This design was run with modified .lib files in place of the original ASAP7 PDK's. Gate delays, capacitances and power were changed (see the excerpt below), so these are not the results of the original ASAP7. The PDK's .lef, .gds and wire RC files are unchanged.

**src/rtl/matrix_keypad_scanner.sv**
```systemverilog
// matrix_keypad_scanner: debounced ROWSxCOLS keypad scanner with press/release event FIFO (clk, reset, row in; col, ev_valid/ev_code/ev_release out with ev_ready; pressed, held_code, overflow status)
module matrix_keypad_scanner #(
  parameter int ROWS = 4,
  parameter int COLS = 4,
  parameter int SCAN_DIV = 1000,
  parameter int DEBOUNCE = 4,
  parameter int FIFO_DEPTH = 4,
  localparam int CW = $clog2(ROWS*COLS)
) (
  input  logic            clk,
  input  logic            reset,
  input  logic [ROWS-1:0] row,
  output logic [COLS-1:0] col,
  output logic            ev_valid,
  input  logic            ev_ready,
  output logic [CW-1:0]   ev_code,
  output logic            ev_release,
  output logic            pressed,
  output logic [CW-1:0]   held_code,
  output logic            overflow
);
  localparam int RW = ROWS > 1 ? $clog2(ROWS) : 1;
  localparam int KW = $clog2(COLS);
  localparam int DW = $clog2(SCAN_DIV);
  localparam int NW = $clog2(DEBOUNCE+1);
  localparam int PW = $clog2(FIFO_DEPTH);
  typedef enum logic [1:0] {SCAN, DEB_PRESS, HELD, DEB_REL} state_t;
  state_t r_state, w_state;
  logic [DW-1:0] r_dwell;
  logic [KW-1:0] r_col_idx, w_col_idx, w_col_adv;
  logic [RW-1:0] r_row_idx, w_row_idx, w_low_row;
  logic [NW-1:0] r_cnt, w_cnt, w_cnt_inc;
  logic [COLS-1:0] r_col;
  logic r_pressed, r_overflow;
  logic [CW-1:0] r_held_code, w_push_code;
  logic w_sample, w_confirm, w_push, w_push_rel, w_pop, w_full, w_wr;
  logic [CW:0] r_mem [FIFO_DEPTH];
  logic [PW-1:0] r_wp, r_rp;
  logic [PW:0] r_count;
  assign w_sample = r_dwell == DW'(SCAN_DIV-1);
  assign w_col_adv = r_col_idx == KW'(COLS-1) ? '0 : r_col_idx + 1'b1;
  assign w_cnt_inc = r_cnt + 1'b1;
  assign w_confirm = w_cnt_inc == NW'(DEBOUNCE);
  assign w_push_code = CW'(w_row_idx) * CW'(COLS) + CW'(r_col_idx);
  assign w_pop = ev_valid && ev_ready;
  assign w_full = r_count == (PW+1)'(FIFO_DEPTH);
  assign w_wr = w_push && (!w_full || w_pop);
  assign col = r_col;
  assign pressed = r_pressed;
  assign held_code = r_held_code;
  assign overflow = r_overflow;
  assign ev_valid = r_count != '0;
  assign ev_code = ev_valid ? r_mem[r_rp][CW-1:0] : '0;
  assign ev_release = ev_valid && r_mem[r_rp][CW];
  always_comb begin
    w_low_row = '0;
    for (int i = ROWS-1; i >= 0; i--)
      if (!row[i]) w_low_row = RW'(i);
  end
  always_comb begin
    w_state = r_state;
    w_col_idx = r_col_idx;
    w_row_idx = r_row_idx;
    w_cnt = r_cnt;
    w_push = 1'b0;
    w_push_rel = 1'b0;
    if (w_sample)
      case (r_state)
        SCAN:
          if (&row) w_col_idx = w_col_adv;
          else begin
            w_row_idx = w_low_row;
            w_cnt = NW'(1);
            w_push = DEBOUNCE == 1;
            w_state = DEBOUNCE == 1 ? HELD : DEB_PRESS;
          end
        DEB_PRESS:
          if (row[r_row_idx]) begin
            w_state = SCAN;
            w_col_idx = w_col_adv;
          end else begin
            w_cnt = w_cnt_inc;
            w_push = w_confirm;
            w_state = w_confirm ? HELD : DEB_PRESS;
          end
        HELD:
          if (row[r_row_idx]) begin
            w_cnt = NW'(1);
            w_push = DEBOUNCE == 1;
            w_push_rel = 1'b1;
            w_state = DEBOUNCE == 1 ? SCAN : DEB_REL;
            w_col_idx = DEBOUNCE == 1 ? w_col_adv : r_col_idx;
          end
        DEB_REL:
          if (row[r_row_idx]) begin
            w_cnt = w_cnt_inc;
            w_push = w_confirm;
            w_push_rel = 1'b1;
            w_state = w_confirm ? SCAN : DEB_REL;
            w_col_idx = w_confirm ? w_col_adv : r_col_idx;
          end else w_state = HELD;
        default: w_state = SCAN;
      endcase
  end
  always_ff @(posedge clk) begin
    if (reset) begin
      r_state <= SCAN;
      r_dwell <= '0;
      r_col_idx <= '0;
      r_row_idx <= '0;
      r_cnt <= '0;
      r_col <= ~COLS'(1);
      r_pressed <= 1'b0;
      r_held_code <= '0;
      r_overflow <= 1'b0;
      r_wp <= '0;
      r_rp <= '0;
      r_count <= '0;
    end else begin
      r_state <= w_state;
      r_dwell <= w_sample ? '0 : r_dwell + 1'b1;
      r_col_idx <= w_col_idx;
      r_row_idx <= w_row_idx;
      r_cnt <= w_cnt;
      r_col <= ~(COLS'(1) << w_col_idx);
      if (w_push) begin
        r_pressed <= !w_push_rel;
        r_held_code <= w_push_rel ? '0 : w_push_code;
      end
      if (w_push && !w_wr) r_overflow <= 1'b1;
      if (w_wr) r_wp <= r_wp + 1'b1;
      if (w_pop) r_rp <= r_rp + 1'b1;
      r_count <= r_count + {{PW{1'b0}}, w_wr} - {{PW{1'b0}}, w_pop};
    end
  end
  always_ff @(posedge clk)
    if (w_wr) r_mem[r_wp] <= {w_push_rel, w_push_code};
endmodule

```
**config.mk**
```make
export PLATFORM = asap7
export DESIGN_NAME = matrix_keypad_scanner
export DESIGN_NICKNAME = d
export VERILOG_FILES = /design/src/rtl/matrix_keypad_scanner.sv
export SDC_FILE = /design/constraint.sdc
export NUM_CORES = 1
export LEC_CHECK = 0
export BUFFER_PORTS_ARGS = -buffer_cell BUFx2_ASAP7_75t_R
export CORE_ASPECT_RATIO = 1.2
export CORE_MARGIN = 0.5
export CORE_UTILIZATION = 46
export CORNER = TC
export CTS_BUF_LIST = BUFx16f_ASAP7_75t_R
export CTS_CLUSTER_SIZE = 12
export DETAILED_ROUTE_END_ITERATION = 10
export PLACE_DENSITY = 0.68
export SETUP_SLACK_MARGIN = 40.0
export SYNTH_ARGS = -nofsm -noshare
export SYNTH_HDL_FRONTEND = slang
export SYNTH_SLANG_ARGS = --single-unit
export TC_NLDM_LIB_FILES = /design/modified/asap7sc7p5t_AO_RVT_TT_nldm_211120.lib /design/modified/asap7sc7p5t_INVBUF_RVT_TT_nldm_220122.lib /design/modified/asap7sc7p5t_OA_RVT_TT_nldm_211120.lib /design/modified/asap7sc7p5t_SIMPLE_RVT_TT_nldm_211120.lib /design/modified/asap7sc7p5t_SEQ_RVT_TT_nldm_220123.lib
export TNS_END_PERCENT = 30
```
**constraint.sdc**
```tcl
# times in ps, capacitances in fF
create_clock -name clk -period 459 [get_ports clk]
set_input_delay 22.95 -clock clk [delete_from_list [all_inputs] [get_ports clk]]
set_output_delay 22.95 -clock clk [all_outputs]
set_load 1 [all_outputs]
```
**asap7_excerpts/config.mk**
```make
# Excerpt of asap7/config.mk
# A value set with ?= is a default, which the design's own settings replace.
export DONT_USE_CELLS          = *x1p*_ASAP7* *xp*_ASAP7*
export DONT_USE_CELLS          += SDF* ICG*
export IO_PLACER_H             ?= M4
export IO_PLACER_V             ?= M5
export MIN_ROUTING_LAYER       ?= M2
export MIN_CLK_ROUTING_LAYER   ?= M4
export MAX_ROUTING_LAYER       ?= M7
```
**asap7_excerpts/tech.lef**
```lef
# Excerpt of asap7/lef/asap7_tech_1x_201209.lef
LAYER M1
  TYPE ROUTING ;
  DIRECTION VERTICAL ;
  PITCH 0.036 ;
  WIDTH 0.018 ;
END M1
LAYER M2
  TYPE ROUTING ;
  DIRECTION HORIZONTAL ;
  WIDTH 0.018 ;
  PITCH 0.045 0.036 ;
END M2
LAYER M3
  TYPE ROUTING ;
  DIRECTION VERTICAL ;
  PITCH 0.036 ;
  WIDTH 0.018 ;
END M3
LAYER M4
  TYPE ROUTING ;
  DIRECTION HORIZONTAL ;
  PITCH 0.048 ;
  WIDTH 0.024 ;
END M4
LAYER M5
  TYPE ROUTING ;
  DIRECTION VERTICAL ;
  PITCH 0.048 ;
  WIDTH 0.024 ;
END M5
LAYER M6
  TYPE ROUTING ;
  DIRECTION HORIZONTAL ;
  PITCH 0.064 ;
  WIDTH 0.032 ;
END M6
LAYER M7
  TYPE ROUTING ;
  DIRECTION VERTICAL ;
  PITCH 0.064 ;
  WIDTH 0.032 ;
  TYPE ROUTING ;
  DIRECTION VERTICAL ;
END M7
# Excerpt of asap7/lef/asap7sc7p5t_28_R_1x_220121a.lef
SITE asap7sc7p5t
  CLASS CORE ;
  SIZE 0.054 BY 0.270 ;
END asap7sc7p5t
```
**asap7_excerpts/setRC.tcl**
```tcl
# Excerpt of asap7/setRC.tcl
# Resistance in kohm and capacitance in fF, per um of wire. Final timing uses extracted values instead.
set_layer_rc -layer M2 -resistance 4.62311E-02 -capacitance 1.84542E-01
set_layer_rc -layer M3 -resistance 3.63251E-02 -capacitance 1.53955E-01
set_layer_rc -layer M4 -resistance 2.03083E-02 -capacitance 1.89434E-01
set_layer_rc -layer M5 -resistance 1.93005E-02 -capacitance 1.71593E-01
set_layer_rc -layer M6 -resistance 1.18619E-02 -capacitance 1.76146E-01
set_layer_rc -layer M7 -resistance 1.25311E-02 -capacitance 1.47030E-01
set_wire_rc -signal -resistance 3.23151E-02 -capacitance 1.73323E-01
set_wire_rc -clock -resistance 5.13971E-02 -capacitance 1.44549E-01
```
**asap7_excerpts/modified/cells.lib**
```liberty
/* modified .lib (not the original values) */
/* Excerpt of the modified library that the flow read. Cells: for some kinds of gate, the type with
   the most total area after synthesis (run 1). Some cells of the worst setup path after layout (run
   1) are included. Delay tables are given for some arcs of that path, cut to the rows and columns
   near its slews and loads. Where several tables fit an arc's edges, the slowest sets its delay;
   tables that set no delay on this path are left out. Further tables are examples, with their first
   few index points only. All files have the units and conditions of the first. Everything else is
   left out. */
/* /design/modified/asap7sc7p5t_AO_RVT_TT_nldm_211120.lib (modified) */
library (asap7sc7p5t_AO_RVT_TT_nldm_211120) {
  delay_model : table_lookup;
  capacitive_load_unit (1,ff);
  leakage_power_unit : "1pW";
  time_unit : "1ps";
  voltage_unit : "1V";
  nom_voltage : 0.7;
  lu_table_template (delay_template_7x7_x1) {
    variable_1 : input_net_transition;
    variable_2 : total_output_net_capacitance;
  }
  cell (AO211x2_ASAP7_75t_R) {
    area : 0.23328;
    pin (Y) {
      direction : output;
      function : "(A1 * A2) + (B) + (C)";
      max_capacitance : 92.16;
      timing () {
        related_pin : "A2";
        timing_sense : positive_unate;
        timing_type : combinational;
        cell_fall (delay_template_7x7_x1) {
          index_1 ("5, 10, 20, 40");
          index_2 ("2.88, 5.76");
          values ( \
            "48.7868, 58.9705", \
            "51.1001, 61.2929", \
            "54.9856, 65.1884", \
            "61.4255, 71.5782" \
          );
        }
      }
    }
    pin (A1) {
      direction : input;
      capacitance : 0.741815;
      rise_capacitance : 0.729574;
      fall_capacitance : 0.741815;
    }
    pin (A2) {
      direction : input;
      capacitance : 0.69896;
      rise_capacitance : 0.69273;
      fall_capacitance : 0.69896;
    }
    pin (B) {
      direction : input;
      capacitance : 0.67251;
      rise_capacitance : 0.661278;
      fall_capacitance : 0.67251;
    }
    pin (C) {
      direction : input;
      capacitance : 0.705093;
      rise_capacitance : 0.705093;
      fall_capacitance : 0.703598;
    }
  }
  cell (AO21x2_ASAP7_75t_R) {
    area : 0.10206;
    leakage_power () {
      value : 124.584;
    }
    pin (Y) {
      direction : output;
      function : "(A1 * A2) + (B)";
      max_capacitance : 92.16;
      timing () {
        related_pin : "B";
        timing_sense : positive_unate;
        timing_type : combinational;
        when : "(!A1 * A2)";
        cell_fall (delay_template_7x7_x1) {
          index_1 ("10, 20");
          index_2 ("1.44, 2.88");
          values ( \
            "47.4005, 53.6001", \
            "51.9571, 58.1994" \
          );
        }
      }
    }
    pin (A1) {
      direction : input;
      capacitance : 0.456198;
      rise_capacitance : 0.456198;
      fall_capacitance : 0.449988;
    }
    pin (A2) {
      direction : input;
      capacitance : 0.468876;
      rise_capacitance : 0.468876;
      fall_capacitance : 0.468546;
    }
    pin (B) {
      direction : input;
      capacitance : 0.469406;
      rise_capacitance : 0.463469;
      fall_capacitance : 0.469406;
    }
  }
  cell (AO31x2_ASAP7_75t_R) {
    area : 0.23328;
    pin (Y) {
      direction : output;
      function : "(A1 * A2 * A3) + (B)";
      max_capacitance : 92.16;
      timing () {
        related_pin : "A3";
        timing_sense : positive_unate;
        timing_type : combinational;
        cell_fall (delay_template_7x7_x1) {
          index_1 ("10, 20, 40");
          index_2 ("1.44, 2.88");
          values ( \
            "38.5787, 44.0685", \
            "43.2873, 48.7615", \
            "51.3639, 56.9552" \
          );
        }
      }
    }
    pin (A1) {
      direction : input;
      capacitance : 0.908199;
      rise_capacitance : 0.898294;
      fall_capacitance : 0.908199;
    }
    pin (A2) {
      direction : input;
      capacitance : 0.845371;
      rise_capacitance : 0.845371;
      fall_capacitance : 0.843772;
    }
    pin (A3) {
      direction : input;
      capacitance : 0.836933;
      rise_capacitance : 0.836933;
      fall_capacitance : 0.834604;
    }
    pin (B) {
      direction : input;
      capacitance : 0.747655;
      rise_capacitance : 0.747655;
      fall_capacitance : 0.746648;
    }
  }
}
/* /design/modified/asap7sc7p5t_INVBUF_RVT_TT_nldm_220122.lib (modified) */
library (asap7sc7p5t_INVBUF_RVT_TT_nldm_211120) {
  lu_table_template (delay_template_7x7_x1) {
    variable_1 : input_net_transition;
    variable_2 : total_output_net_capacitance;
  }
  power_lut_template (power_template_7x7_x1) {
    variable_1 : input_transition_time;
    variable_2 : total_output_net_capacitance;
  }
  cell (BUFx2_ASAP7_75t_R) {
    area : 0.0729;
    leakage_power () {
      value : 76.3986;
    }
    pin (Y) {
      direction : output;
      function : "A";
      max_capacitance : 92.16;
    }
    pin (A) {
      direction : input;
      capacitance : 0.534279;
      rise_capacitance : 0.534279;
      fall_capacitance : 0.53423;
    }
  }
  cell (BUFx3_ASAP7_75t_R) {
    area : 0.08748;
    pin (Y) {
      direction : output;
      function : "A";
      max_capacitance : 92.16;
      timing () {
        related_pin : "A";
        timing_sense : positive_unate;
        timing_type : combinational;
        cell_fall (delay_template_7x7_x1) {
          index_1 ("10, 20, 40, 80, 160");
          index_2 ("1.44, 2.88, 5.76");
          values ( \
            "25.1161, 28.176, 33.3233", \
            "30.1708, 33.2039, 38.3227", \
            "38.6732, 41.8639, 47.1525", \
            "50.4187, 53.8514, 59.4485", \
            "66.4768, 70.3824, 76.4437" \
          );
        }
      }
    }
    pin (A) {
      direction : input;
      capacitance : 0.62959;
      rise_capacitance : 0.62959;
      fall_capacitance : 0.629566;
    }
  }
  cell (INVx1_ASAP7_75t_R) {
    area : 0.04374;
    leakage_power () {
      value : 20.9751;
    }
    pin (Y) {
      direction : output;
      function : "!A";
      max_capacitance : 46.08;
      timing () {
        related_pin : "A";
        timing_sense : negative_unate;
        timing_type : combinational;
        cell_rise (delay_template_7x7_x1) {
          index_1 ("5, 10");
          index_2 ("0.72, 1.44");
          values ( \
            "10.9824, 15.6476", \
            "13.832, 18.4693" \
          );
        }
      }
      internal_power () {
        related_pin : "A";
        rise_power (power_template_7x7_x1) {
          index_1 ("5, 10");
          index_2 ("0.72, 1.44, 2.88");
          values ( \
            "0.141028, 0.144718, 0.147211", \
            "0.134835, 0.138316, 0.139382" \
          );
        }
      }
    }
    pin (A) {
      direction : input;
      capacitance : 0.495942;
      rise_capacitance : 0.495942;
      fall_capacitance : 0.495718;
    }
  }
}
/* /design/modified/asap7sc7p5t_OA_RVT_TT_nldm_211120.lib (modified) */
library (asap7sc7p5t_OA_RVT_TT_nldm_211120) {
  lu_table_template (delay_template_7x7_x1) {
    variable_1 : input_net_transition;
    variable_2 : total_output_net_capacitance;
  }
  cell (OA21x2_ASAP7_75t_R) {
    area : 0.10206;
    leakage_power () {
      value : 122.697;
    }
    pin (Y) {
      direction : output;
      function : "(A1 * B) + (A2 * B)";
      max_capacitance : 92.16;
      timing () {
        related_pin : "A1";
        timing_sense : positive_unate;
        timing_type : combinational;
        cell_rise (delay_template_7x7_x1) {
          index_1 ("5, 10, 20");
          index_2 ("1.44, 2.88");
          values ( \
            "36.3904, 42.753", \
            "39.0143, 45.3725", \
            "44.7253, 50.9871" \
          );
        }
      }
    }
    pin (A1) {
      direction : input;
      capacitance : 0.571325;
      rise_capacitance : 0.563559;
      fall_capacitance : 0.571325;
    }
    pin (A2) {
      direction : input;
      capacitance : 0.602438;
      rise_capacitance : 0.601442;
      fall_capacitance : 0.602438;
    }
    pin (B) {
      direction : input;
      capacitance : 0.589834;
      rise_capacitance : 0.589834;
      fall_capacitance : 0.582064;
    }
  }
}
/* /design/modified/asap7sc7p5t_SIMPLE_RVT_TT_nldm_211120.lib (modified) */
library (asap7sc7p5t_SIMPLE_RVT_TT_nldm_211120) {
  lu_table_template (delay_template_7x7_x1) {
    variable_1 : input_net_transition;
    variable_2 : total_output_net_capacitance;
  }
  power_lut_template (power_template_7x7_x1) {
    variable_1 : input_transition_time;
    variable_2 : total_output_net_capacitance;
  }
  cell (AND2x4_ASAP7_75t_R) {
    area : 0.1458;
    pin (Y) {
      direction : output;
      function : "(A * B)";
      max_capacitance : 184.32;
      timing () {
        related_pin : "B";
        timing_sense : positive_unate;
        timing_type : combinational;
        cell_fall (delay_template_7x7_x1) {
          index_1 ("40, 80, 160");
          index_2 ("2.88, 5.76");
          values ( \
            "48.4553, 53.5133", \
            "62.7104, 68.2247", \
            "82.783, 88.7541" \
          );
        }
      }
    }
    pin (A) {
      direction : input;
      capacitance : 0.961451;
      rise_capacitance : 0.961451;
      fall_capacitance : 0.940132;
    }
    pin (B) {
      direction : input;
      capacitance : 0.927232;
      rise_capacitance : 0.926323;
      fall_capacitance : 0.927232;
    }
  }
  cell (AND5x1_ASAP7_75t_R) {
    area : 0.11664;
    leakage_power () {
      value : 41.9521;
    }
    pin (Y) {
      direction : output;
      function : "(A * B * C * D * E)";
      max_capacitance : 368.64;
      internal_power () {
        related_pin : "E";
        rise_power (power_template_7x7_x1) {
          index_1 ("5, 10");
          index_2 ("5.76, 11.52, 23.04");
          values ( \
            "0.101762, 0.104219, 0.105523", \
            "0.100236, 0.10271, 0.10413" \
          );
        }
      }
    }
    pin (A) {
      direction : input;
      capacitance : 0.484527;
      rise_capacitance : 0.48273;
      fall_capacitance : 0.484527;
    }
    pin (B) {
      direction : input;
      capacitance : 0.439602;
      rise_capacitance : 0.439602;
      fall_capacitance : 0.429561;
    }
    pin (C) {
      direction : input;
      capacitance : 0.43873;
      rise_capacitance : 0.43873;
      fall_capacitance : 0.427593;
    }
    pin (D) {
      direction : input;
      capacitance : 0.440083;
      rise_capacitance : 0.440083;
      fall_capacitance : 0.427951;
    }
    pin (E) {
      direction : input;
      capacitance : 0.474723;
      rise_capacitance : 0.474723;
      fall_capacitance : 0.461648;
    }
  }
  cell (NAND2x1_ASAP7_75t_R) {
    area : 0.08748;
    leakage_power () {
      value : 43.793;
    }
    pin (Y) {
      direction : output;
      function : "(!A) + (!B)";
      max_capacitance : 46.08;
      timing () {
        related_pin : "A";
        timing_sense : negative_unate;
        timing_type : combinational;
        cell_rise (delay_template_7x7_x1) {
          index_1 ("5, 10");
          index_2 ("0.72, 1.44, 2.88");
          values ( \
            "13.0751, 16.81, 24.0947", \
            "15.2365, 19.094, 26.3544" \
          );
        }
      }
    }
    pin (A) {
      direction : input;
      capacitance : 0.871361;
      rise_capacitance : 0.871361;
      fall_capacitance : 0.839494;
    }
    pin (B) {
      direction : input;
      capacitance : 0.871491;
      rise_capacitance : 0.870182;
      fall_capacitance : 0.871491;
    }
  }
  cell (NOR2x1_ASAP7_75t_R) {
    area : 0.08748;
    leakage_power () {
      value : 32.8251;
    }
    pin (Y) {
      direction : output;
      function : "(!A * !B)";
      max_capacitance : 46.08;
      timing () {
        related_pin : "A";
        timing_sense : negative_unate;
        timing_type : combinational;
        cell_rise (delay_template_7x7_x1) {
          index_1 ("5, 10, 20");
          index_2 ("0.72, 1.44");
          values ( \
            "14.2441, 18.55", \
            "16.5517, 20.8917", \
            "20.2157, 25.0449" \
          );
        }
      }
    }
    pin (A) {
      direction : input;
      capacitance : 0.871183;
      rise_capacitance : 0.838456;
      fall_capacitance : 0.871183;
    }
    pin (B) {
      direction : input;
      capacitance : 0.884947;
      rise_capacitance : 0.884947;
      fall_capacitance : 0.882798;
    }
  }
  cell (OR3x1_ASAP7_75t_R) {
    area : 0.08748;
    leakage_power () {
      value : 44.4539;
    }
    pin (Y) {
      direction : output;
      function : "(A) + (B) + (C)";
      max_capacitance : 46.08;
      timing () {
        related_pin : "A";
        timing_sense : positive_unate;
        timing_type : combinational;
        cell_rise (delay_template_7x7_x1) {
          index_1 ("5, 10, 20");
          index_2 ("0.72, 1.44, 2.88");
          values ( \
            "13.8369, 17.0196, 23.0679", \
            "15.5796, 18.7563, 24.8142", \
            "18.5696, 21.754, 27.8185" \
          );
        }
      }
    }
    pin (A) {
      direction : input;
      capacitance : 0.414056;
      rise_capacitance : 0.414056;
      fall_capacitance : 0.412588;
    }
    pin (B) {
      direction : input;
      capacitance : 0.387143;
      rise_capacitance : 0.37922;
      fall_capacitance : 0.387143;
    }
    pin (C) {
      direction : input;
      capacitance : 0.387344;
      rise_capacitance : 0.378681;
      fall_capacitance : 0.387344;
    }
  }
  cell (XNOR2x1_ASAP7_75t_R) {
    area : 0.17496;
    pin (Y) {
      direction : output;
      function : "(A * B) + (!A * !B)";
      max_capacitance : 46.08;
      timing () {
        related_pin : "B";
        timing_sense : positive_unate;
        timing_type : combinational;
        when : "A";
        cell_fall (delay_template_7x7_x1) {
          index_1 ("20, 40");
          index_2 ("1.44, 2.88, 5.76");
          values ( \
            "35.6713, 41.9857, 53.9738", \
            "43.9704, 50.4145, 62.3998" \
          );
        }
      }
    }
    pin (A) {
      direction : input;
      capacitance : 1.21565;
      rise_capacitance : 1.18909;
      fall_capacitance : 1.21565;
    }
    pin (B) {
      direction : input;
      capacitance : 1.21308;
      rise_capacitance : 1.20435;
      fall_capacitance : 1.21308;
    }
  }
  cell (XNOR2x2_ASAP7_75t_R) {
    area : 0.16038;
    leakage_power () {
      value : 108.807;
    }
    pin (Y) {
      direction : output;
      function : "(A * B) + (!A * !B)";
      max_capacitance : 92.16;
    }
    pin (A) {
      direction : input;
      capacitance : 0.778124;
      rise_capacitance : 0.774714;
      fall_capacitance : 0.778124;
    }
    pin (B) {
      direction : input;
      capacitance : 0.752278;
      rise_capacitance : 0.752278;
      fall_capacitance : 0.668616;
    }
  }
}
/* /design/modified/asap7sc7p5t_SEQ_RVT_TT_nldm_220123.lib (modified) */
library (asap7sc7p5t_SEQ_RVT_TT_nldm_220123) {
  lu_table_template (delay_template_7x7) {
    variable_1 : input_net_transition;
    variable_2 : total_output_net_capacitance;
  }
  power_lut_template (passive_power_template_7x1) {
    variable_1 : input_transition_time;
  }
  cell (DFFHQNx1_ASAP7_75t_R) {
    area : 0.2916;
    leakage_power () {
      value : 128.653;
    }
    pin (QN) {
      direction : output;
      function : "IQN";
      max_capacitance : 46.08;
      timing () {
        related_pin : "CLK";
        timing_sense : non_unate;
        timing_type : rising_edge;
        cell_fall (delay_template_7x7) {
          index_1 ("10, 20");
          index_2 ("2.88, 5.76, 11.52");
          values ( \
            "111.05, 133.791, 171.537", \
            "117.036, 139.783, 177.543" \
          );
        }
      }
    }
    pin (CLK) {
      direction : input;
      capacitance : 0.346557;
      rise_capacitance : 0.346361;
      fall_capacitance : 0.346557;
      internal_power () {
        when : "(!D * !QN)";
        fall_power (passive_power_template_7x1) {
          index_1 ("5, 10");
          values ( \
            "0.717296, 0.713006" \
          );
        }
      }
    }
    pin (D) {
      direction : input;
      capacitance : 0.40794;
      rise_capacitance : 0.40794;
      fall_capacitance : 0.405665;
    }
    ff (IQN,IQNN) {
      clocked_on : "CLK";
      next_state : "!D";
    }
  }
}
```
# results with the modified .lib
The excerpt's cells in the synthesized netlist (run 1)
instances and area
  cell type         number  area of all instances (um2)
  DFFHQNx1          58      16.913
  INVx1             46      2.012
  AND5x1            16      1.866
  NAND2x1           21      1.837
  OA21x2            18      1.837
  OR3x1             18      1.575
  AO21x2            11      1.123
  BUFx2             13      0.948
  AO211x2           4       0.933
  NOR2x1            8       0.700
  XNOR2x2           4       0.642
  AO31x2            2       0.467
  AND2x4            2       0.292
  BUFx3             3       0.262
  XNOR2x1           1       0.175
  other types (25)  120     13.166
  total             345     44.746

Cell delays on the worst setup path of the routed design (run 1)
Loads are pin plus wire capacitance. Wire resistance can move a delay away from a plain table lookup.

start of the path
  path kind = register to register
  launch clock arrival = 64.5 ps

arc by arc
  cell type  arc        transitions   input wire delay (ps)  slew at the input (ps)  fanout  load (fF)  cell delay (ps)
  DFFHQNx1   CLK -> QN  rise -> fall  0.0                    12.9                    5       3.77       119.7
  AND2x4     B -> Y     fall -> fall  0.2                    76.3                    2       1.36       58.5
  AO21x2     B -> Y     fall -> fall  0.1                    15.9                    2       1.95       52.2
  XNOR2x1    B -> Y     fall -> fall  0.1                    24.2                    4       2.95       43.9
  BUFx3      A -> Y     fall -> fall  0.3                    37.1                    2       1.35       37.2
  AO211x2    A2 -> Y    fall -> fall  0.1                    12.0                    7       4.72       58.1
  BUFx3      A -> Y     fall -> fall  0.3                    40.8                    2       1.48       39.0
  AO31x2     A3 -> Y    fall -> fall  0.1                    12.6                    1       0.81       37.4
  AOI221x1   B1 -> Y    fall -> rise  0.1                    12.9                    1       0.46       24.3

end of the path
  data arrival time = 536.0 ps
  required time = 491.2 ps
  slack = -44.8 ps

# results with the modified .lib
==> results.json, run 1 <==
{
  "slowest_delay_ps": 120,
  "wl_um": 847,
  "synthTopCellsByArea": "DFFHQNx1 38%, INVx1 4.5%, AND5x1 4.2%",
  "rows": 39,
  "whs_path_depth": 2,
  "drive_above_1_share_pct": 42.0,
  "finalSetupTns_ps": -1028,
  "clock.fmax_mhz": 1980,
  "critPathSlowestCell": "DFFHQNx1",
  "ir_worst_vdd_mv": 2.37,
  "synth.yosys.seq_area_share_pct": 37.8,
  "ys_async_sr_fraction_pct": 0,
  "place_congestion": 0.546,
  "drc": 0,
  "setup_violations": 38,
  "syn_area_per_cell_sq_um": 0.130,
  "netlist.top_cell.by_area": "DFFHQNx1",
  "netlist.area_leader.share_pct": 37.8,
  "crit_type": "flip-flop to flip-flop",
  "clkSinkCount": 58,
  "status": "finished with violations",
  "grt_pass1_wl_mm": 1.37,
  "finalCriticalPeriod_ps": 504,
  "die_w_um": 10.0,
  "grt_pass1_vias": 3103,
  "drv_slew": 0,
  "drt-vias-per-instance": 6.81,
  "power_uw": 379,
  "hp-class": "primary input to flip-flop",
  "max-slew-margin-rel_pct": 59.6,
  "max-cap-violations": 0,
  "initial_core_util_pct": 47.7,
  "skew_ps": 4.30,
  "hold_viol_final": 0,
  "fin_crit_sh_pct": 110,
  "rsz0062_at_grt": "yes",
  "root_buffer": "BUFx16f",
  "clk_pin_slew_ps": 13,
  "io_pins": 23,
  "syn_nets": 352,
  "core_sq_um": 93.8,
  "ys.flop_type": "DFFHQNx1",
  "p_leak_uw": 0.0336,
  "holdWs_ps": 4.83,
  "clkLatencyLatePin_ps": 65,
  "m3_length_um": 459,
  "die_h_um": 11.8,
  "nNetsFinal": 412,
  "path_buf_inv": 2,
  "cts_tree": "done",
  "dr.pass1.iters": 4,
  "synth.cell_area_sq_um": 44.7,
  "ant_nets": 0,
  "timing.rr.start": "r_row_idx[1]",
  "avgRoutedWirePerCell_um": 1.74,
  "portBuffers": 22,
  "vias": 3325,
  "synth.distinct_cells": 40,
  "wl_m2_um": 318,
  "diodes": 0,
  "grt_usage_pct": 9.29,
  "hold_start": "reset",
  "min_to": "r_col_idx[0]",
  "end_kind": "flip-flop",
  "start_kind": "flip-flop",
  "crit_family": "compound AO/OA/AOI/OAI gates",
  "cts_buffer_depth": 2,
  "crit_fanout": 7,
  "cts_max_level": 3,
  "timing.reg2reg.setup_slack_ps": -45,
  "critPathArrivalTime_ps": 536,
  "syn-instance-count": 345,
  "worstMarginPinSlew_ps": 129,
  "ff2ff_path_depth": 8,
  "dp_hpwl_um": 627,
  "cp_common_cell": "BUFx3",
  "ys_warn_count": 1,
  "wl_m4_um": 49,
  "p_per_area_nw_per_um2": 6910,
  "cp.required_ps": 491,
  "drt_iter0_markers": 72,
  "synth-seq-cells": 58,
  "violations": "setup timing",
  "cts_made_buffers": 9,
  "cts_hold_buf": 0,
  "grt_overflow": 0,
  "syn2layout_area_growth_pct": 22.6,
  "r2r-end": "r_count[2]",
  "fp.dieArea_sq_um": 118,
  "path_cells": "AND2x4 -> AO21x2 -> XNOR2x1 -> BUFx3 -> AO211x2 -> BUFx3 -> AO31x2 -> AOI221x1",
  "grt_max_degree": 21,
  "fin_ws_ps": -44.8
}
==> repair_timing <==
action                                  4_1_cts  5_1_grt
cloned                                        0        0
pin swaps                                    20       14
endpoints found under the setup margin       47       47
gates resized for setup                       5        3
setup buffers                                 1        0
==> registers in the layout, summed over array words and instances (netlist names), named ones only <==
| signal | flops |
|---|---|
| held_code | 4 |
| r_count | 3 |
| r_wp | 2 |
| r_state | 2 |
| col | 4 |
| overflow | 1 |
| r_col_idx | 2 |
| r_dwell | 10 |
| r_rp | 2 |
| r_cnt | 3 |
| r_mem | 20 |
| pressed | 1 |
| r_row_idx | 2 |
==> report_power, final <==
group	leakage (uW)	internal, uW	switching (uW)	total (uW)
Sequential	0.00707	190	0.302	190
Clock	0.00274	117	62.0	179
Combinational	0.0238	4.79	5.55	10.4
Total	0.0336	311	67.9	379
==> layout by cell type, fill, tap and decap left out, types with 3 or more instances in the layout <==
master     n
OR4x1     14
OR3x1     18
BUFx16f    9
AND3x1    13
AND2x2    15
BUFx3     40
XNOR2x2    4
INVx3      3
AO21x2    11
AO211x2    4
AOI21x1    9
DFFHQNx1  58
AND4x1     6
INVx1     47
OA211x2   15
AND5x1    16
NOR2x1     7
AOI211x1   5
INVx2      5
BUFx6f     4
OR2x2      5
NAND2x1   20
OAI21x1    5
AO22x2     4
AO21x1    11
OA21x2    18
BUFx2     22
==> Yosys cell counts, drive strengths merged, types with 2 or more instances <==
| library cell | n |
|---|---|
| DFFHQN | 58 |
| INV | 48 |
| AO21 | 22 |
| NAND2 | 21 |
| BUF | 18 |
| OA21 | 18 |
| OR3 | 18 |
| AND2 | 17 |
| AND5 | 16 |
| OA211 | 15 |
| AND3 | 14 |
| OR4 | 14 |
| AOI21 | 9 |
| NOR2 | 8 |
| AND4 | 6 |
| OR2 | 6 |
| AOI211 | 5 |
| OAI21 | 5 |
| XNOR2 | 5 |
| AO211 | 4 |
| AO22 | 4 |
| AO221 | 2 |
| AO31 | 2 |
| OR5 | 2 |
| XOR2 | 2 |
==> stage by stage <==
step	instance area, sq um	util (%)	cells	setup WS, ps
after CTS	54.8	58.4	488	-43.4
after global routing	54.9	58.5	488	-60.2
after global placement	51.2	54.6	471	-36.7
after detailed placement	51.2	54.6	471	-48.8
after floorplan	44.7	-	345	-41.2
final	54.9	58.5	488	-44.8
==> layout make-up <==
type / instances / area (sq um)
Sequential cell: 58 / 16.9
Clock buffer: 9 / 2.89
Multi-Input combinational cell: 221 / 24.4
Clock inverter: 7 / 0.423
Tap cell: 78 / 2.27
Timing Repair Buffer: 67 / 5.80
Inverter: 48 / 2.14
Fill cell: 467 / 39.0
==> cells by family (layout without fill, tap and decap cells) <==
kind of cell | after synthesis | after routing | synth area share, %
compound gates | 91 | 91 | 25.1
xor+xnor | 7 | 7 | 2.54
buf+inv | 66 | 131 | 8.05
flops | 58 | 58 | 37.8
simple gates | 123 | 123 | 26.5
==> per-layer routing <==
metal  track usage [%]  vias to the layer above  part of all wire, %
M7                   0                        -                    0
M4                1.67                       31                  5.8
M3                20.4                      154                   54
M1                   -                     1353                    -
M6                   0                        0                    0
M2                19.3                     1787                   38
M5                3.46                        0                  2.4
==> worst max path at each step <==
stage             endpoint  cells after the start          from  slack (ps)
2_1_floorplan  r_mem[1][3]                      7  r_row_idx[1]         -41
3_3_place_gp   r_mem[3][1]                      6  r_row_idx[1]         -37
3_5_place_dp   r_mem[3][3]                      7  r_row_idx[1]         -49
4_1_cts         r_count[2]                      8  r_row_idx[1]         -43
5_1_grt         r_count[2]                      8  r_row_idx[1]         -60
6_report        r_count[2]                      8  r_row_idx[1]         -45
Note: power is estimated with default switching activity, not from simulation.
==> run 2: changes to the inputs <==
RECOVER_POWER = 50   (was not set)
SETUP_SLACK_MARGIN = 10.0   (was 40.0)
# results with the modified .lib
==> results.json, run 2 (same netlist as run 1, synthesis figures left out) <==
{
  "m3_usage_pct": 20.0,
  "ant_nets": 0,
  "die_h_um": 11.8,
  "dp_cells": 471,
  "fillers": 480,
  "p_leak_uw": 0.0342,
  "grt_pass1_vias": 3182,
  "crit_fanout": 7,
  "top_regs": "r_mem x20, r_dwell x10",
  "cts_buffer_depth": 2,
  "crit_type": "flip-flop to flip-flop",
  "rows": 39,
  "dp_slack_ps": -50.1,
  "path_buf_inv": 3,
  "hold_viol_final": 0,
  "fin_crit_sh_pct": 111,
  "diodes": 0,
  "fin_util_pct": 59.5,
  "grt_util_m2_pct": 20.8,
  "placed_area_sq_um": 51.1,
  "avgRoutedWirePerCell_um": 1.69,
  "drive_above_1_share_pct": 43.0,
  "ir_worst_vdd_mv": 2.59,
  "use_m4_pct": 2.85,
  "wl_um": 837,
  "dp_hpwl_um": 611,
  "grt_usage_pct": 9.52,
  "grt_pass1_wl_mm": 1.43,
  "cp_common_cell": "BUFx3",
  "top_register": "r_mem",
  "cts_hold_buf": 0,
  "worstMarginPinSlew_ps": 197,
  "end_kind": "flip-flop",
  "stdcell_count": 494,
  "grt_overflow": 0,
  "dr.pass1.iters": 2,
  "clkSinkCount": 58,
  "critPathSlowestCell": "DFFHQNx1",
  "drc": 0,
  "slowest_delay_ps": 120,
  "fin_area_sq_um": 55.8,
  "top_usage_layer": "M2",
  "start_kind": "flip-flop",
  "final_common_cell": "DFFHQNx1",
  "initial_core_util_pct": 47.7,
  "cp.required_ps": 488,
  "clk_pin_slew_ps": 12,
  "mostFrequentLayoutCells": "58 x DFFHQNx1, 48 x INVx1, 48 x BUFx3, 24 x BUFx2, 20 x NAND2x1",
  "fin_ws_ps": -50.9,
  "largest_reg_flops": 20,
  "setup_violations": 36,
  "finalCriticalPeriod_ps": 510,
  "nNetsFinal": 420,
  "io_pins": 23,
  "place_congestion": 0.532,
  "die_w_um": 10.0,
  "portBuffers": 22,
  "max-slew-margin-rel_pct": 38.6,
  "drv_slew": 0,
  "cts_max_level": 3,
  "path_cells": "BUFx3 -> NAND2x2 -> OA21x2 -> OAI21x1 -> BUFx3 -> AO211x2 -> BUFx3 -> AO31x2 -> AOI221x1",
  "violations": "setup timing",
  "crit_family": "compound AO/OA/AOI/OAI gates",
  "status": "finished with violations",
  "drt-vias-per-instance": 6.71,
  "finalSetupTns_ps": -1147,
  "vias": 3316,
  "drt_iter0_markers": 62,
  "p_per_area_nw_per_um2": 6670,
  "cts_tree": "done",
  "hp-class": "primary input to flip-flop",
  "fp.dieArea_sq_um": 118,
  "root_buffer": "BUFx16f",
  "cts_made_buffers": 9,
  "grt_max_degree": 21,
  "clock.fmax_mhz": 1960,
  "critPathArrivalTime_ps": 539,
  "clkLatencyLatePin_ps": 65,
  "rsz0062_at_grt": "yes",
  "max-cap-violations": 0,
  "skew_ps": 4.35,
  "syn2layout_area_growth_pct": 24.8,
  "core_sq_um": 93.8
}
-- run 2: cell type report --
type                    instances  area (sq um)  area share (%)
clock buffers                   9          2.89            5.17
clock inverters                 5         0.277           0.496
inverters                      48          2.13            3.81
multi-input cells             221          25.0            44.8
flip-flops and latches         58          16.9            30.3
well taps                      78          2.27            4.07
repair buffers                 75          6.36            11.4
-- run 2: per-stage QoR --
stage	hold WS (ps)	power (uW)
4_1_cts	1.04	374
2_1_floorplan	45.5	202
5_1_grt	3.92	381
3_3_place_gp	73.5	205
6_report	2.94	372
3_5_place_dp	72.0	205
-- run 2: path summary, 6_finish.rpt --
path                              startpoint            to  slack [ps]  depth (start not counted)
worst max-delay path            r_row_idx[1]    r_count[2]         -51                          9
worst min-delay path                   reset  r_col_idx[0]           3                          2
worst max register to register  r_row_idx[1]    r_count[2]         -51                          9
worst min register to register   r_mem[2][1]   r_mem[2][1]          99                          1
-- run 2: routing by layer --
layer | routed length, um | vias up | part of all wire [%]
M3 | 437 | 130 | 52
M7 | 0 | - | 0
M4 | 51 | 23 | 6.1
M5 | 17 | 0 | 2.0
M6 | 0 | 0 | 0
M2 | 330 | 1797 | 39
M1 | - | 1366 | -
-- run 2: timing repair --
item / CTS / global route
cloned: 3 / 0
setup endpoints to repair: 37 / 41
pin swaps: 22 / 7
setup buffers: 6 / 0
gates resized for setup: 13 / 2
-- run 2: report_power, final --
part	internal (uW)	switching, uW	leakage [uW]
clock	115	56.8	0.00267
sequential	190	0.292	0.00707
combinational	5.13	5.49	0.0245
==> run 3: changes to the inputs <==
--- a/config.mk
+++ b/config.mk
@@ -15,3 +15,3 @@
 export DETAILED_ROUTE_END_ITERATION = 10
-export PLACE_DENSITY = 0.68
+export PLACE_DENSITY = 0.65
 export RECOVER_POWER = 50
==> constraint.sdc (replaced) <==
# times in ps, capacitances in fF
create_clock -name clk -period 530 [get_ports clk]
set_input_delay 79.5 -clock clk [delete_from_list [all_inputs] [get_ports clk]]
set_output_delay 79.5 -clock clk [all_outputs]
set_load 1 [all_outputs]
# results with the modified .lib
==> results.json, run 3 (same netlist as run 1, synthesis figures left out) <==
{
  "status": "completed",
  "place_congestion": 0.534,
  "fin_area_sq_um": 51.9,
  "clock.fmax_mhz": 1980,
  "grt_pass1_wl_mm": 1.29,
  "grt_max_degree": 21,
  "clk_pin_slew_ps": 12,
  "p_leak_uw": 0.0298,
  "initial_core_util_pct": 47.7,
  "crit_family": "compound AO/OA/AOI/OAI gates",
  "worstMarginPinSlew_ps": 142,
  "whs_path_depth": 2,
  "dr.pass1.iters": 4,
  "syn2layout_area_growth_pct": 16.0,
  "hold_viol_final": 0,
  "nNetsFinal": 385,
  "cts_resized": 0,
  "final_common_cell": "DFFHQNx1",
  "core_sq_um": 93.8,
  "path_buf_inv": 2,
  "critPathArrivalTime_ps": 547,
  "cp.required_ps": 572,
  "die_h_um": 11.8,
  "p_per_area_nw_per_um2": 6210,
  "cts_made_buffers": 9,
  "cts_hold_buf": 0,
  "slowest_delay_ps": 119,
  "grt_pass1_vias": 2857,
  "cts_max_level": 3,
  "mostFrequentLayoutCells": "58 x DFFHQNx1, 48 x INVx1, 27 x BUFx2, 21 x NAND2x1",
  "cts_buffer_depth": 2,
  "drive_above_1_share_pct": 35.9,
  "crit_end": "r_mem[2][3]",
  "path_cells": "BUFx2 -> NAND2x1 -> OA21x2 -> OAI21x1 -> AOI211x1 -> BUFx6f -> AND5x1 -> AO21x2",
  "root_buffer": "BUFx16f",
  "dp_cells": 443,
  "largest_reg_flops": 20,
  "setup_violations": 0,
  "end_kind": "flip-flop",
  "grt_overflow": 0,
  "vias": 3085,
  "fillers": 483,
  "power_uw": 322,
  "max-slew-margin-rel_pct": 55.8,
  "rows": 39,
  "ant_nets": 0,
  "wl_um": 783,
  "timing.rr.start": "r_row_idx[1]",
  "worstSetupStartpoint": "r_row_idx[1]",
  "ir_worst_vdd_mv": 2.15,
  "rsz0062_at_grt": "no",
  "max-cap-violations": 0,
  "drt-vias-per-instance": 6.71,
  "grt_usage_pct": 8.72,
  "finalSetupTns_ps": 0,
  "fp.dieArea_sq_um": 118,
  "top_register": "r_mem",
  "hp-class": "primary input to flip-flop",
  "ff2ff_path_depth": 8,
  "crit_type": "flip-flop to flip-flop",
  "r2r-end": "r_mem[2][3]",
  "drt_iter0_markers": 64,
  "clkLatencyLatePin_ps": 65,
  "clkSinkCount": 58,
  "stdcell_count": 460,
  "cts_tree": "done",
  "critPathSlowestCell": "DFFHQNx1",
  "cp.depth": 8,
  "drv_slew": 0,
  "portBuffers": 22,
  "drc": 0,
  "dp_hpwl_um": 571,
  "skew_ps": 5.09,
  "die_w_um": 10.0,
  "top_regs": "r_mem x20, r_dwell x10",
  "avgRoutedWirePerCell_um": 1.70,
  "finalCriticalPeriod_ps": 506,
  "crit_fanout": 20,
  "io_pins": 23,
  "placed_area_sq_um": 48.6,
  "diodes": 0,
  "timing.reg2reg.setup_slack_ps": 24,
  "fin_crit_sh_pct": 95.5,
  "start_kind": "flip-flop"
}
## run 3: cell count changes in the layout (fill, tap and decap cells not counted), moves of 2 or more
cell,before,now
AND5x2,3,0
BUFx2,24,27
BUFx3,48,12
INVx2,4,6
AO22x2,3,1
AND5x1,13,16
AO22x1,1,3
## run 3: worst min path at each step
| stage | end | startpoint |
|---|---|---|
| floorplan | r_mem[2][1] | r_mem[2][1] |
| global placement | r_mem[2][0] | r_mem[2][0] |
| detailed placement | r_mem[2][0] | r_mem[2][0] |
| CTS | r_col_idx[0] | reset |
| global route | r_col_idx[0] | reset |
| finish | r_col_idx[0] | reset |
## run 3: layout make-up
type	count	area, sq um	area share [%]
Multi-Input combinational cell	221	24.2	46.7
Sequential cell	58	16.9	32.6
Timing Repair Buffer	40	3.16	6.09
Clock buffer	9	2.89	5.56
Tap cell	78	2.27	4.38
Inverter	48	2.13	4.10
Clock inverter	6	0.321	0.618
## run 3: metrics by stage
stage / setup slack, ps / hold WS, ps / util [%]
6_report: 24.1 / 56.5 / 55.3
3_3_place_gp: 7.80 / 104 / 51.8
2_1_floorplan: 23.1 / 97.3 / -
3_5_place_dp: -5.58 / 105 / 51.8
5_1_grt: 8.16 / 58.7 / 55.3
4_1_cts: 13.6 / 56.1 / 55.3
## run 3: metal layers
layer  wire length [um]  global-route usage (%)  up-vias
M2                  307                    18.9     1659
M7                    0                       0        -
M1                    -                       -     1297
M4                   43                    2.57       19
M5                   17                    2.74        0
M6                    0                       0        0
M3                  415                    18.1      110
## run 3: power by group
part | internal (uW) | switching (uW) | leakage [uW] | total [uW]
logic | 3.60 | 4.42 | 0.0200 | 8.04
registers | 164 | 0.327 | 0.00707 | 165
clock network | 99.7 | 49.9 | 0.00268 | 150
total | 268 | 54.6 | 0.0298 | 322
## run 3: timing repair
action	in CTS	in global routing
gates cloned	0	0
setup endpoints to repair	5	23
setup buffers	1	1
pin swaps	1	3
